--- config.mk ---
export PLATFORM = ihp-sg13g2
export DESIGN_NAME = pong_ball_ctrl
export DESIGN_NICKNAME = d
export VERILOG_FILES = /design/src/rtl/pong_ball_ctrl.sv
export SDC_FILE = /design/constraint.sdc
export NUM_CORES = 1
export LEC_CHECK = 0
export BUFFER_PORTS_ARGS = -buffer_cell sg13g2_buf_2
export CAP_MARGIN = 20
export CORE_MARGIN = 20
export CORE_UTILIZATION = 40
export CTS_CLUSTER_DIAMETER = 30
export DETAILED_ROUTE_END_ITERATION = 8
export PLACE_DENSITY = 0.57
export SLEW_MARGIN = 20
export SYNTH_ARGS = -nofsm -noshare
export SYNTH_HDL_FRONTEND = slang
export SYNTH_SLANG_ARGS = --single-unit
--- constraint.sdc ---
create_clock -name clk -period 2.54 [get_ports clk]
set_clock_uncertainty 0.05 [all_clocks]
set_input_delay 0.254 -clock clk [delete_from_list [all_inputs] [get_ports clk]]
set_output_delay 0.254 -clock clk [all_outputs]
set_load 0.005 [all_outputs]
--- src/rtl/pong_ball_ctrl.sv ---
// pong_ball_ctrl: ball position/direction, scoring and serve/pause/game-over
// sequencing for the 64x64 pong field. Reacts to the collision block's event
// flags on each movement step and drives the next bx/by back out.
//
// Optional build macro BALL_SPEEDUP_EN: adds a 3-bit rally counter. After four
// paddle returns in one rally the ball moves two cells per axis per step.
//
// Handshake note: there is no valid/ready traffic here. step is a one-cycle
// qualifier; paddle_hit/wall_hit/miss_left/miss_right are only looked at on
// cycles where step=1 and the FSM is in PLAY. serve_btn is a level.
module pong_ball_ctrl #(
    parameter int FIELD_W     = 64,
    parameter int FIELD_H     = 64,
    parameter int START_X     = 31,
    parameter int START_Y     = 31,
    parameter int WIN_SCORE   = 7,
    parameter int SCORE_W     = 4,
    parameter int PAUSE_STEPS = 16
) (
    input  logic               clk,
    input  logic               rst,
    input  logic               step,
    input  logic               serve_btn,
    input  logic               paddle_hit,
    input  logic               wall_hit,
    input  logic               miss_left,
    input  logic               miss_right,
    output logic [5:0]         bx,
    output logic [5:0]         by,
    output logic               dx,
    output logic               dy,
    output logic [SCORE_W-1:0] sc1,
    output logic [SCORE_W-1:0] sc2,
    output logic [2:0]         state,
    output logic               point_pulse,
    output logic               game_over
);

    typedef enum logic [2:0] {
        S_IDLE  = 3'd0,
        S_SERVE = 3'd1,
        S_PLAY  = 3'd2,
        S_PAUSE = 3'd3,
        S_OVER  = 3'd4
    } state_t;

    localparam int CNT_W = (PAUSE_STEPS > 1) ? $clog2(PAUSE_STEPS) : 1;

    localparam logic [6:0]         X_MAX    = 7'(FIELD_W - 1);
    localparam logic [6:0]         Y_MAX    = 7'(FIELD_H - 1);
    localparam logic [5:0]         X_START  = 6'(START_X);
    localparam logic [5:0]         Y_START  = 6'(START_Y);
    localparam logic [SCORE_W-1:0] WIN      = SCORE_W'(WIN_SCORE);
    localparam logic [CNT_W-1:0]   CNT_LOAD = CNT_W'(PAUSE_STEPS - 1);

    state_t           st;
    logic [CNT_W-1:0] pause_cnt;
    logic             lost_left;   // 1 when the last point came from miss_left

    logic       dx_n;
    logic       dy_n;
    logic [6:0] mv;
    logic [6:0] x_sum;
    logic [6:0] y_sum;
    logic [5:0] nx;
    logic [5:0] ny;

    assign state = st;

`ifdef BALL_SPEEDUP_EN
    logic [2:0] rally;
    // Distance per move: doubles once the rally counter has saturated.
    always_comb begin
        mv = (rally == 3'd4) ? 7'd2 : 7'd1;
    end
`else
    // Distance per move is always one cell.
    always_comb begin
        mv = 7'd1;
    end
`endif

    // Next direction and clamped next position for a normal (no-miss) step.
    always_comb begin
        dx_n  = dx ^ paddle_hit;
        dy_n  = dy ^ wall_hit;
        x_sum = {1'b0, bx} + mv;
        y_sum = {1'b0, by} + mv;
        if (dx_n) begin
            nx = (x_sum > X_MAX) ? X_MAX[5:0] : x_sum[5:0];
        end else begin
            nx = ({1'b0, bx} < mv) ? 6'd0 : (bx - mv[5:0]);
        end
        if (dy_n) begin
            ny = (y_sum > Y_MAX) ? Y_MAX[5:0] : y_sum[5:0];
        end else begin
            ny = ({1'b0, by} < mv) ? 6'd0 : (by - mv[5:0]);
        end
    end

    // Game FSM with registered ball, score and status outputs.
    always_ff @(posedge clk or posedge rst) begin
        if (rst) begin
            st          <= S_IDLE;
            bx          <= X_START;
            by          <= Y_START;
            dx          <= 1'b1;
            dy          <= 1'b1;
            sc1         <= '0;
            sc2         <= '0;
            point_pulse <= 1'b0;
            game_over   <= 1'b0;
            pause_cnt   <= '0;
            lost_left   <= 1'b0;
`ifdef BALL_SPEEDUP_EN
            rally       <= 3'd0;
`endif
        end else begin
            point_pulse <= 1'b0;
            case (st)
                S_IDLE: begin
                    if (serve_btn) st <= S_PLAY;
                end
                S_SERVE: begin
                    if (serve_btn) st <= S_PLAY;
                end
                S_PLAY: begin
                    if (step) begin
                        if (miss_left) begin
                            if (sc2 != WIN) sc2 <= sc2 + 1'b1;
                            point_pulse <= 1'b1;
                            lost_left   <= 1'b1;
                            pause_cnt   <= CNT_LOAD;
                            st          <= S_PAUSE;
`ifdef BALL_SPEEDUP_EN
                            rally       <= 3'd0;
`endif
                        end else if (miss_right) begin
                            if (sc1 != WIN) sc1 <= sc1 + 1'b1;
                            point_pulse <= 1'b1;
                            lost_left   <= 1'b0;
                            pause_cnt   <= CNT_LOAD;
                            st          <= S_PAUSE;
`ifdef BALL_SPEEDUP_EN
                            rally       <= 3'd0;
`endif
                        end else begin
                            dx <= dx_n;
                            dy <= dy_n;
                            bx <= nx;
                            by <= ny;
`ifdef BALL_SPEEDUP_EN
                            if (paddle_hit && rally != 3'd4) rally <= rally + 3'd1;
`endif
                        end
                    end
                end
                S_PAUSE: begin
                    if (step) begin
                        if (pause_cnt == '0) begin
                            if (sc1 == WIN || sc2 == WIN) begin
                                st        <= S_OVER;
                                game_over <= 1'b1;
                            end else begin
                                st <= S_SERVE;
                                bx <= X_START;
                                by <= Y_START;
                                dx <= ~lost_left;
                                dy <= 1'b1;
                            end
                        end else begin
                            pause_cnt <= pause_cnt - 1'b1;
                        end
                    end
                end
                S_OVER: begin
                    if (serve_btn) begin
                        st        <= S_SERVE;
                        sc1       <= '0;
                        sc2       <= '0;
                        game_over <= 1'b0;
                        bx        <= X_START;
                        by        <= Y_START;
                        dx        <= 1'b1;
                        dy        <= 1'b1;
                    end
                end
                default: st <= S_IDLE;
            endcase
        end
    end

endmodule

--- ihp-sg13g2_excerpts/config.mk ---
# Excerpt of ihp-sg13g2/config.mk
# The design's config.mk overrides what is set with ?=.
export DONT_USE_CELLS += \
sg13g2_lgcp_1 \
sg13g2_sighold \
sg13g2_slgcp_1 \
sg13g2_dfrbp_2
export IO_PLACER_V ?= Metal2
export IO_PLACER_H ?= Metal3
export MIN_ROUTING_LAYER    ?= Metal2
export MAX_ROUTING_LAYER    ?= Metal5
--- ihp-sg13g2_excerpts/tech.lef ---
# Excerpt of ihp-sg13g2/lef/sg13g2_tech.lef
LAYER Metal1
  TYPE ROUTING ;
  DIRECTION HORIZONTAL ;
  PITCH 0.42 ;
  WIDTH 0.16 ;
END Metal1
LAYER Metal2
  TYPE ROUTING ;
  DIRECTION VERTICAL ;
  PITCH 0.48 ;
  WIDTH 0.20 ;
END Metal2
LAYER Metal3
  TYPE ROUTING ;
  DIRECTION HORIZONTAL ;
  PITCH 0.42 ;
  WIDTH 0.20 ;
END Metal3
LAYER Metal4
  TYPE ROUTING ;
  DIRECTION VERTICAL ;
  PITCH 0.48 ;
  WIDTH 0.20 ;
END Metal4
LAYER Metal5
  TYPE ROUTING ;
  DIRECTION HORIZONTAL ;
  PITCH 0.42 ;
  WIDTH 0.20 ;
END Metal5
# Excerpt of ihp-sg13g2/lef/sg13g2_stdcell.lef
SITE CoreSite
  CLASS CORE ;
  SIZE 0.48 BY 3.78 ;
END CoreSite
--- ihp-sg13g2_excerpts/setRC.tcl ---
# Excerpt of ihp-sg13g2/setRC.tcl
# Resistance in kohm and capacitance in pF, per um of wire. Final timing uses extracted values instead.
set_layer_rc -layer Metal2 -resistance 2.53519E-03 -capacitance 1.69121E-04
set_layer_rc -layer Metal3 -resistance 1.54329E-03 -capacitance 1.82832E-04
set_layer_rc -layer Metal4 -resistance 6.31424E-04 -capacitance 1.66454E-04
set_layer_rc -layer Metal5 -resistance 6.84051E-04 -capacitance 8.57431E-05
set_wire_rc -signal -resistance 2.07259E-03 -capacitance 1.73072E-04
set_wire_rc -clock -resistance 2.48603E-03 -capacitance 1.44812E-04
--- ihp-sg13g2_excerpts/cells.lib ---
/* An excerpt, not the whole library; the values are those that the flow read. Cells: for some kinds
   of gate, the type with the most instances after synthesis of the first run. Some cells of the
   worst setup path after synthesis of the first run are included. Delay tables are given for some
   arcs of that path, cut to the rows and columns near its slews and loads. Everything else is left
   out. */
/* ihp-sg13g2/lib/sg13g2_stdcell_typ_1p20V_25C.lib */
library (sg13g2_stdcell_typ_1p20V_25C) {
  delay_model : table_lookup;
  capacitive_load_unit (1,pf);
  leakage_power_unit : "1pW";
  time_unit : "1ns";
  voltage_unit : "1V";
  nom_temperature : 25;
  nom_voltage : 1.2;
  operating_conditions (sg13g2_stdcell_typ_1p20V_25C) {
    process : 1;
    temperature : 25;
    voltage : 1.2;
  }
  lu_table_template (TIMING_DELAY_7x7ds1) {
    variable_1 : input_net_transition;
    variable_2 : total_output_net_capacitance;
  }
  cell (sg13g2_and2_1) {
    area : 9.072;
    pin (X) {
      direction : "output";
      function : "(A*B)";
      timing () {
        related_pin : "B";
        timing_sense : positive_unate;
        timing_type : combinational;
        cell_fall (TIMING_DELAY_7x7ds1) {
          index_1 ("0.0966, 0.174, 0.3294");
          index_2 ("0.001, 0.0234");
          values ( \
            "0.0973659, 0.155017", \
            "0.120862, 0.179861", \
            "0.154212, 0.216689" \
          );
        }
      }
    }
    pin (A) {
      direction : "input";
      capacitance : 0.00254256;
    }
    pin (B) {
      direction : "input";
      capacitance : 0.00253612;
    }
  }
  cell (sg13g2_buf_4) {
    area : 14.5152;
    pin (X) {
      direction : "output";
      function : "A";
      timing () {
        related_pin : "A";
        timing_sense : positive_unate;
        timing_type : combinational;
        cell_fall (TIMING_DELAY_7x7ds1) {
          index_1 ("0.0186, 0.0966");
          index_2 ("0.001, 0.0936");
          values ( \
            "0.0624446, 0.126646", \
            "0.0998451, 0.165055" \
          );
        }
      }
    }
    pin (A) {
      direction : "input";
      capacitance : 0.00370215;
    }
  }
  cell (sg13g2_dfrbpq_1) {
    area : 48.9888;
    cell_leakage_power : 510.516;
    pin (Q) {
      direction : "output";
      function : "IQ";
      timing () {
        related_pin : "CLK";
        timing_sense : non_unate;
        timing_type : rising_edge;
        cell_fall (TIMING_DELAY_7x7ds1) {
          index_1 ("0.0186, 0.0966, 0.174");
          index_2 ("0.001, 0.0234");
          values ( \
            "0.154285, 0.209118", \
            "0.191894, 0.246853", \
            "0.217177, 0.272107" \
          );
        }
      }
    }
    pin (CLK) {
      direction : "input";
      capacitance : 0.00276968;
    }
    pin (D) {
      direction : "input";
      capacitance : 0.00141962;
    }
    pin (RESET_B) {
      direction : "input";
      capacitance : 0.00508666;
    }
    ff (IQ,IQN) {
      clear : "RESET_B'";
      clocked_on : "CLK";
      next_state : "D";
    }
  }
  cell (sg13g2_inv_1) {
    area : 5.4432;
    cell_leakage_power : 63.0032;
    pin (Y) {
      direction : "output";
      function : "!(A)";
    }
    pin (A) {
      direction : "input";
      capacitance : 0.00286745;
    }
  }
  cell (sg13g2_nand3_1) {
    area : 9.072;
    cell_leakage_power : 87.1848;
    pin (Y) {
      direction : "output";
      function : "!(A*B*C)";
      timing () {
        related_pin : "B";
        timing_sense : negative_unate;
        timing_type : combinational;
        cell_fall (TIMING_DELAY_7x7ds1) {
          index_1 ("0.0966, 0.174");
          index_2 ("0.001, 0.0234, 0.039");
          values ( \
            "0.0793009, 0.223065, 0.316535", \
            "0.0964369, 0.254611, 0.349713" \
          );
        }
      }
    }
    pin (A) {
      direction : "input";
      capacitance : 0.00287977;
    }
    pin (B) {
      direction : "input";
      capacitance : 0.00300949;
    }
    pin (C) {
      direction : "input";
      capacitance : 0.00297917;
    }
  }
  cell (sg13g2_nor2_1) {
    area : 7.2576;
    cell_leakage_power : 82.9235;
    pin (Y) {
      direction : "output";
      function : "!(A+B)";
    }
    pin (A) {
      direction : "input";
      capacitance : 0.00304068;
    }
    pin (B) {
      direction : "input";
      capacitance : 0.00291906;
    }
  }
  cell (sg13g2_nor2_2) {
    area : 10.8864;
    pin (Y) {
      direction : "output";
      function : "!(A+B)";
      timing () {
        related_pin : "B";
        timing_sense : negative_unate;
        timing_type : combinational;
        cell_rise (TIMING_DELAY_7x7ds1) {
          index_1 ("0.0186, 0.0966");
          index_2 ("0.001, 0.0234, 0.039");
          values ( \
            "0.0310609, 0.0993172, 0.144975", \
            "0.0515849, 0.133242, 0.179925" \
          );
        }
      }
    }
    pin (A) {
      direction : "input";
      capacitance : 0.00580332;
    }
    pin (B) {
      direction : "input";
      capacitance : 0.00560432;
    }
  }
  cell (sg13g2_o21ai_1) {
    area : 9.072;
    cell_leakage_power : 126.64;
    pin (Y) {
      direction : "output";
      function : "!((A1+A2)*B1)";
    }
    pin (A1) {
      direction : "input";
      capacitance : 0.00337155;
    }
    pin (A2) {
      direction : "input";
      capacitance : 0.0033406;
    }
    pin (B1) {
      direction : "input";
      capacitance : 0.00320963;
    }
  }
}
# Use of the excerpt's cells after synthesis of the first run
[synth_cells_by_type]
columns = ["cell_type", "n", "area_um2"]
rows = [
  ["o21ai_1", 40, 362.9],
  ["dfrbpq_1", 32, 1567.6],
  ["inv_1", 27, 147.0],
  ["nand3_1", 20, 181.4],
  ["nor2_1", 20, 145.2],
  ["and2_1", 5, 45.4],
  ["buf_4", 1, 14.5],
  ["nor2_2", 1, 10.9],
  ["other types (24)", 140, 1516.4],
  ["total", 286, 3991.2],
]

# Slew, load and delay along the worst setup path after synthesis of the first run
# No wires, ideal clock.
[synth_path_start]
kind = "flip-flop to flip-flop"
launch_clock_arrival_ns = 0.0000
[synth_path_arcs]
columns = ["cell_type", "pins", "edge_in_out", "in_slew_ns", "load_cap_pF", "cell_delay_ns"]
rows = [
  ["dfrbpq_1", "CLK->Q", "rise->fall", 0.0000, 0.0209, 0.1940],
  ["nor3_2", "A->Y", "fall->rise", 0.0715, 0.0154, 0.1519],
  ["nand3_1", "B->Y", "rise->fall", 0.1342, 0.0083, 0.1367],
  ["and2_1", "B->X", "fall->fall", 0.1032, 0.0036, 0.1059],
  ["buf_4", "A->X", "fall->fall", 0.0250, 0.0240, 0.0815],
  ["nor2_2", "B->Y", "fall->rise", 0.0333, 0.0327, 0.1331],
  ["mux2_1", "S->X", "rise->fall", 0.1541, 0.0014, 0.1891],
]
[synth_capture]
arrival_ns = 0.9921
t_required_ns = 2.3678
slack_ns = 1.3757

==> impl_metrics.ini, run 1 <==
[clock_network]
cts-htree-levels = 3
tritoncts = built
cts_max_path_buffers = 2
cts_hold_buf = 0
cts_setup_buffers = 0
path_clk_slew_ns = 0.04
root_buffer = buf_4
cts_sinks = 32
insertion_delay_ns = 0.23
cts_buffers = 9
cts_resized = 0

[final_layout]
final_cells = 335
final_area_um2 = 4430
antenna_cells = 0
syn2layout_area_growth_pct = 11.0
fin_nets = 345
fillCellCount = 616
utilization_pct = 47.2
final_cell_mix = o21ai_1, buf_2, dfrbpq_1
final_common_cell = o21ai_1
layout-drive-gt1-share_pct = 14.0

[job]
max-cap-violations = 0

[critical_path]
start_kind = flip-flop
ff2ff_path_depth = 5
path_cells = nor2b_1 -> nand3_1 -> and2_1 -> nor2_2 -> mux2_1
worstPathMaxFanout = 8
cp.arrival_ns = 1.55
cp_data_required_time_ns = 2.60
slowest_stage = nor2_2
path_class = reg -> reg
r2r_slack_ns = 1.05
max_stage_delay_ns = 0.25
cp-end-kind = flip-flop

[timing]
slew_violations = 0
finalHoldViolations = 0
worstMarginPinSlew_ns = 0.382
max_slew_margin_pct = 84.8
rsz0062_at_grt = no
fin_crit_ns = 1.49
final.setup.worst_slack_ns = 1.05
fmax_ghz = 0.669
period_share_pct = 58.8
setup_viol_count_final = 0
tns_ns = 0
drv_fanout = 0

[hold_path]
hp-class = in -> reg
worstHoldPathCells = 2

[placement]
place_area_um2 = 4300
placed_cells_incl_taps = 326
dpl_worst_slack_ns = 1.08
io_buffers = 34
gp_congestion = 0.489
dp_hpwl_um = 6430

[floorplanning]
core-area_um2 = 9390
rows = 25
tap_cells = 0
initial_core_util_pct = 42.5
die_area_um2 = 19600
pin_count = 35
die_y_um = 140
die_w_um = 140

[global_routing]
grt_overflow = 0
track_usage_pct = 6.15
grt_pass1_vias = 2210
grt_max_degree = 9
grt_pass1_wl_um = 13400
grt_antenna_before_repair = 0

[synthesis]
yosysWarnings = 1
syn_nets = 294
synth_top_area_share_pct = 39.3
avgSynthCellArea_um2 = 14.0
syn_inst = 286
synth_area_leaders = dfrbpq_1, o21ai_1, nand3_1, inv_1, mux2_1
synth_seq_cells = 32
ys_seq_area_share_pct = 39.3
syn_area_um2 = 3990
yosysTopAreaCell = dfrbpq_1
ys_types = 32

[route]
drt-initial-drc-count = 136
ant_nets = 0
avgRoutedWirePerCell_um = 25.1
routed_wl_um = 8420
via_count = 2221
vias_per_cell = 6.63
drc = 0
firstDrtPassIters = 4

[status]
status = complete, no violations

[power]
power_density_nw_per_um2 = 507
ir_worst_vdd_v = 0.00620
p_leak_nw = 318
final timing paths:
kind | start | endpoint
setup / recovery | state[0] | by[0]
setup reg to reg | state[0] | by[0]
hold / removal | serve_btn | state[2]
min in group asynchronous | rst | sc2[2]
max in group asynchronous | rst | pause_cnt[1]
hold reg to reg | game_over | game_over
per-layer routing:
metal | part of all wire, % | wire length, um | global-route usage, %
Metal5 | 0 | 0 | 0
Metal4 | 2.8 | 232 | 0.215
Metal3 | 47 | 3920 | 10.3
Metal2 | 51 | 4270 | 14.6
registers in the layout (all words and copies together) (netlist names):
signal       flops
bx               6
by               6
pause_cnt        4
sc1              4
sc2              4
state            3
dx               1
dy               1
game_over        1
lost_left        1
point_pulse      1
cell usage after synthesis:
library cell,number
a21o_1,5
a21oi_1,14
a21oi_2,1
a221oi_1,7
a22oi_1,12
and2_1,5
and3_1,3
and4_1,1
buf_1,6
buf_2,3
buf_4,1
buf_8,2
dfrbpq_1,32
inv_1,27
mux2_1,8
nand2_1,20
nand2b_1,8
nand3_1,20
nand3b_1,7
nand4_1,10
nor2_1,20
nor2_2,1
nor2b_1,3
nor2b_2,1
nor3_1,12
nor3_2,1
nor4_1,7
o21ai_1,40
or2_1,4
or3_1,1
xnor2_1,2
xor2_1,2
report_power, final:
part | switching [mW] | internal [mW]
clock | 0.123 | 0.129
combinational | 0.532 | 0.379
sequential | 0.142 | 0.939
total | 0.796 | 1.45
worst max-delay path: cells and delay by family, from the launching register on:
kind          cells  cell delay, ns
flops             1            0.24
mux               1            0.21
simple gates      4            0.88
per-stage QoR:
stage	power (mW)	hold slack, ns
after CTS	2.26	0.166
after floorplan	1.70	0.220
after global routing	2.41	0.159
after detailed placement	2.00	0.235
after global placement	2.00	0.235
final	2.24	0.173
area by class of cell:
| type | instances | area [um^2] | area share (%) |
|---|---|---|---|
| Inverter | 27 | 147 | 3.32 |
| Multi-Input combinational cell | 215 | 2140 | 48.4 |
| Timing Repair Buffer | 52 | 439 | 9.91 |
| Clock buffer | 9 | 131 | 2.95 |
| Sequential cell | 32 | 1570 | 35.4 |
logic make-up after synthesis:
| kind of cell | share of synthesized area [%] |
|---|---|
| AO/OA/AOI/OAI | 20.0 |
| XOR/XNOR | 1.45 |
| flip-flops | 39.3 |
| multiplexers | 3.64 |
| AND/OR/NAND/NOR | 28.6 |
| buffers and inverters | 7.00 |
Note: power is estimated with default switching activity, not from simulation.
==> inputs of run 2 (changes only) <==
PLACE_DENSITY = 0.6   (was 0.57)
clock period = 1.36 ns   (was 2.54 ns; I/O delays follow)
==> run 2 against run 1 <==
Final cell count rose by 6.0%. Global-route usage barely moved. Clock power rose by 80%. Total power rose by 91%. Count of clock-buffer cells in the layout did not move. Critical path depth rose by 1. Maximum frequency rose by 18%. Register-to-register slack got worse by 0.95 ns. Worst setup slack got worse by 0.95 ns. Utilization rose by 1.6 points. Combinational power rose by 100%. Hold slack got worse by 0.10 ns.
==> impl_metrics.ini, run 2 (synthesized netlist as in run 1, its figures left out) <==
[critical_path]
start_kind = flip-flop
cp-end-kind = flip-flop
path_cells = buf_1 -> nor2b_1 -> a21oi_1 -> and2_1 -> nor2_2 -> mux2_1
cp_data_required_time_ns = 1.41
slowest_stage = dfrbpq_1
cp.arrival_ns = 1.32
crit_family = simple AND/OR/NAND/NOR gates
worstPathMaxFanout = 8
path_class = reg -> reg
max_stage_delay_ns = 0.22
crit_buf_inv = 1

[timing]
fmax_ghz = 0.790
slew_violations = 0
worstMarginPinSlew_ns = 0.302
finalHoldViolations = 0
max_slew_margin_pct = 87.9
setup_viol_count_final = 0
period_share_pct = 93.1
drv_fanout = 0
hold-worst-slack_ns = 0.0716
rsz0062_at_grt = no
tns_ns = 0
fin_crit_ns = 1.27

[final_layout]
fin_nets = 365
final_cells = 355
antenna_cells = 0
final_common_cell = o21ai_1
layout-drive-gt1-share_pct = 14.4
final_cell_mix = o21ai_1, buf_2, buf_1
top_regs = bx x6, by x6
utilization_pct = 48.8
syn2layout_area_growth_pct = 14.8

[route]
avgRoutedWirePerCell_um = 23.7
ant_nets = 0
via_count = 2284
vias_per_cell = 6.43
drt-initial-drc-count = 169
routed_wl_um = 8400
firstDrtPassIters = 4
drc = 0

[global_routing]
grt_max_degree = 9
grt_antenna_before_repair = 0
grt_pass1_wl_um = 13700
grt_pass1_vias = 2333
grt_overflow = 0
track_usage_pct = 6.12

[job]
max-cap-violations = 0

[power]
power_density_nw_per_um2 = 936
p_leak_nw = 316
ir_worst_vdd_v = 0.00966

[floorplanning]
rows = 25
pin_count = 35
core-area_um2 = 9390
initial_core_util_pct = 42.5
die_w_um = 140
die_y_um = 140
tap_cells = 0
die_area_um2 = 19600

[clock_network]
tritoncts = built
cts_sinks = 32
cts_max_path_buffers = 2
insertion_delay_ns = 0.22
path_clk_slew_ns = 0.04
root_buffer = buf_4
cts_buffers = 9
cts-htree-levels = 3
cts_hold_buf = 0

[placement]
gp_congestion = 0.482
io_buffers = 34
dp_hpwl_um = 6500
placed_cells_incl_taps = 344

[status]
status = complete, no violations

[hold_path]
hp-class = in -> reg
-- run 2: cell types whose count changed in the layout (fill, tap and decap cells not counted) --
| cell | previous run | this run |
|---|---|---|
| nor2b_2 | 1 | 2 |
| a21o_1 | 5 | 4 |
| a21o_2 | 0 | 1 |
| buf_1 | 18 | 36 |
| buf_2 | 34 | 36 |
| nor2b_1 | 3 | 2 |
-- run 2: what timing repair did --
item,CTS,global route
setup buffers,0,2
endpoints found under the setup margin,0,6
gates resized for setup,0,3
-- run 2: cell type report --
type / instances / area (um^2)
fill: 581 / 4810
multi-input combinational: 215 / 2150
sequential: 32 / 1570
timing repair buffer: 72 / 588
inverter: 27 / 147
clock buffer: 9 / 131
-- run 2: per-stage QoR --
stage,setup slack (ns),instance area (um^2),power (mW)
global placement,0.105,4430,3.81
global route,0.00108,4580,4.59
detailed placement,0.105,4430,3.81
finish,0.0944,4580,4.29
CTS,0.0831,4560,4.28
floorplan,0.196,3990,3.17
-- run 2: path summary, 6_finish.rpt --
check                          start   endpoint  slack (ns)  cells after the start
max in group asynchronous        rst     sc2[0]        0.74                      3
min in group asynchronous        rst      by[0]        0.23                      2
min                        serve_btn   state[2]        0.07                      2
max reg2reg                 state[0]      bx[0]        0.09                      6
max                         state[0]      bx[0]        0.09                      6
min reg2reg                game_over  game_over        0.25                      2
-- run 2: power breakdown --
part / switching, mW / internal [mW]
registers: 0.259 / 1.76
logic: 1.05 / 0.775
clock network: 0.212 / 0.241
total: 1.52 / 2.77
-- run 2: metal layers --
| metal | vias up | track usage, % | routed length, um |
|---|---|---|---|
| Metal5 | - | 0 | 0 |
| Metal3 | 28 | 9.61 | 3670 |
| Metal4 | 0 | 0 | 95 |
| Metal2 | 1058 | 15.6 | 4640 |
| Metal1 | 1198 | - | - |
==> inputs of run 3 (changes only) <==
REMOVE_ABC_BUFFERS = 1   (was unset)
==> run 3 against run 2 <==
Sequential share of layout area up 0.16 points. Largest power group unchanged. Via count up 1.3%. Sequential cell count unchanged.
==> impl_metrics.ini, run 3 (synthesized netlist as in run 1, its figures left out) <==
[final_layout]
fillCellCount = 586
final_cells = 352
layout-drive-gt1-share_pct = 13.9
top_regs = bx x6, by x6
multi_input_area_um2 = 2150
final_common_cell = o21ai_1
final_cell_mix = o21ai_1, buf_1, buf_2
syn2layout_area_growth_pct = 14.3
regArea_um2 = 1570
antenna_cells = 0
fin_nets = 362

[floorplanning]
core-area_um2 = 9390
tap_cells = 0
rows = 25
die_area_um2 = 19600
initial_core_util_pct = 42.5
die_w_um = 140
die_y_um = 140
pin_count = 35

[critical_path]
reg2reg_to = by[0]
critical_path_cell_count = 5
cp-end-kind = flip-flop
worstPathMaxFanout = 8
cp.arrival_ns = 1.33
r2r_slack_ns = 0.09
crit_buf_inv = 0
critPathCapture = by[0]
crit_family = simple AND/OR/NAND/NOR gates
timing.rr.start = sc2[1]
max_stage_delay_ns = 0.23
ff2ff_path_depth = 5
start_kind = flip-flop
crit_start = sc2[1]
path_class = reg -> reg
slowest_stage = nor2_2
path_cells = and3_1 -> a22oi_1 -> a21oi_2 -> nor2_2 -> mux2_1
cp_data_required_time_ns = 1.42

[clock_network]
cts_buffers = 9
cts_sinks = 32
path_clk_slew_ns = 0.04
root_buffer = buf_4
tritoncts = built
cts_hold_buf = 0
cts_max_path_buffers = 2
cts-htree-levels = 3
insertion_delay_ns = 0.23

[power]
ir_worst_vdd_v = 0.00713
power_density_nw_per_um2 = 934
p_leak_nw = 318

[route]
avgRoutedWirePerCell_um = 24.3
via_count = 2314
drc = 0
firstDrtPassIters = 4
routed_wl_um = 8550
drt-initial-drc-count = 155
vias_per_cell = 6.57
ant_nets = 0

[timing]
tns_ns = 0
fin_crit_ns = 1.27
finalHoldViolations = 0
setup_viol_count_final = 0
drv_fanout = 0
max_slew_margin_pct = 88.4
rsz0062_at_grt = no
period_share_pct = 93.1
slew_violations = 0
worstMarginPinSlew_ns = 0.291
fmax_ghz = 0.790

[hold_path]
hp-class = in -> reg

[placement]
placed_cells_incl_taps = 341
gp_congestion = 0.489
dp_hpwl_um = 6520
io_buffers = 34

[global_routing]
grt_antenna_before_repair = 0
track_usage_pct = 6.22
grt_pass1_vias = 2312
grt_max_degree = 9
grt_overflow = 0
grt_pass1_wl_um = 13800

[status]
status = complete, no violations

[job]
max-cap-violations = 0
-- run 3: cell count changes in the layout (fill, tap and decap cells not counted), sizes merged --
| cell | previous run | this run |
|---|---|---|
| buf | 81 | 78 |
-- run 3: metrics by stage --
step	hold slack, ns	power, mW	worst slack, ns	instance area [um^2]	util (%)
6_report	0.0625	4.26	0.0937	4560	48.6
5_1_grt	0.0483	4.57	0.00870	4560	48.6
2_1_floorplan	0.168	3.09	0.0969	3860	-
4_1_cts	0.0533	4.27	0.0361	4540	48.3
3_5_place_dp	0.248	3.79	0.0490	4410	46.9
3_3_place_gp	0.243	3.79	0.0412	4410	46.9
-- run 3: report_power, final --
| part | internal (mW) | switching (mW) |
|---|---|---|
| Sequential | 1.75 | 0.270 |
| Clock | 0.242 | 0.232 |
| Combinational | 0.754 | 1.01 |
| Total | 2.75 | 1.51 |
-- run 3: how the worst min path moves through the flow --
stage	depth (start not counted)	start	slack, ns	to
after global routing	2	serve_btn	0.05	state[2]
after global placement	2	game_over	0.24	game_over
after detailed placement	2	pause_cnt[3]	0.25	pause_cnt[3]
after CTS	2	serve_btn	0.05	state[2]
after floorplan	1	serve_btn	0.17	state[2]
final	2	serve_btn	0.06	state[2]
-- run 3: area by class of cell --
type / instances / area share (%)
inverters: 27 / 3.22
flip-flops and latches: 32 / 34.4
repair buffers: 69 / 12.3
multi-input cells: 215 / 47.2
clock buffers: 9 / 2.86
-- run 3: routing by layer --
layer   GRT usage [%]  wire (um)
Metal5              0          9
Metal4              0        197
Metal3           10.1       4040
Metal2           15.5       4310
-- run 3: what timing repair did --
action                     CTS  global route
setup endpoints to repair    0            11
gates resized for setup      0             2
setup buffers                0             2
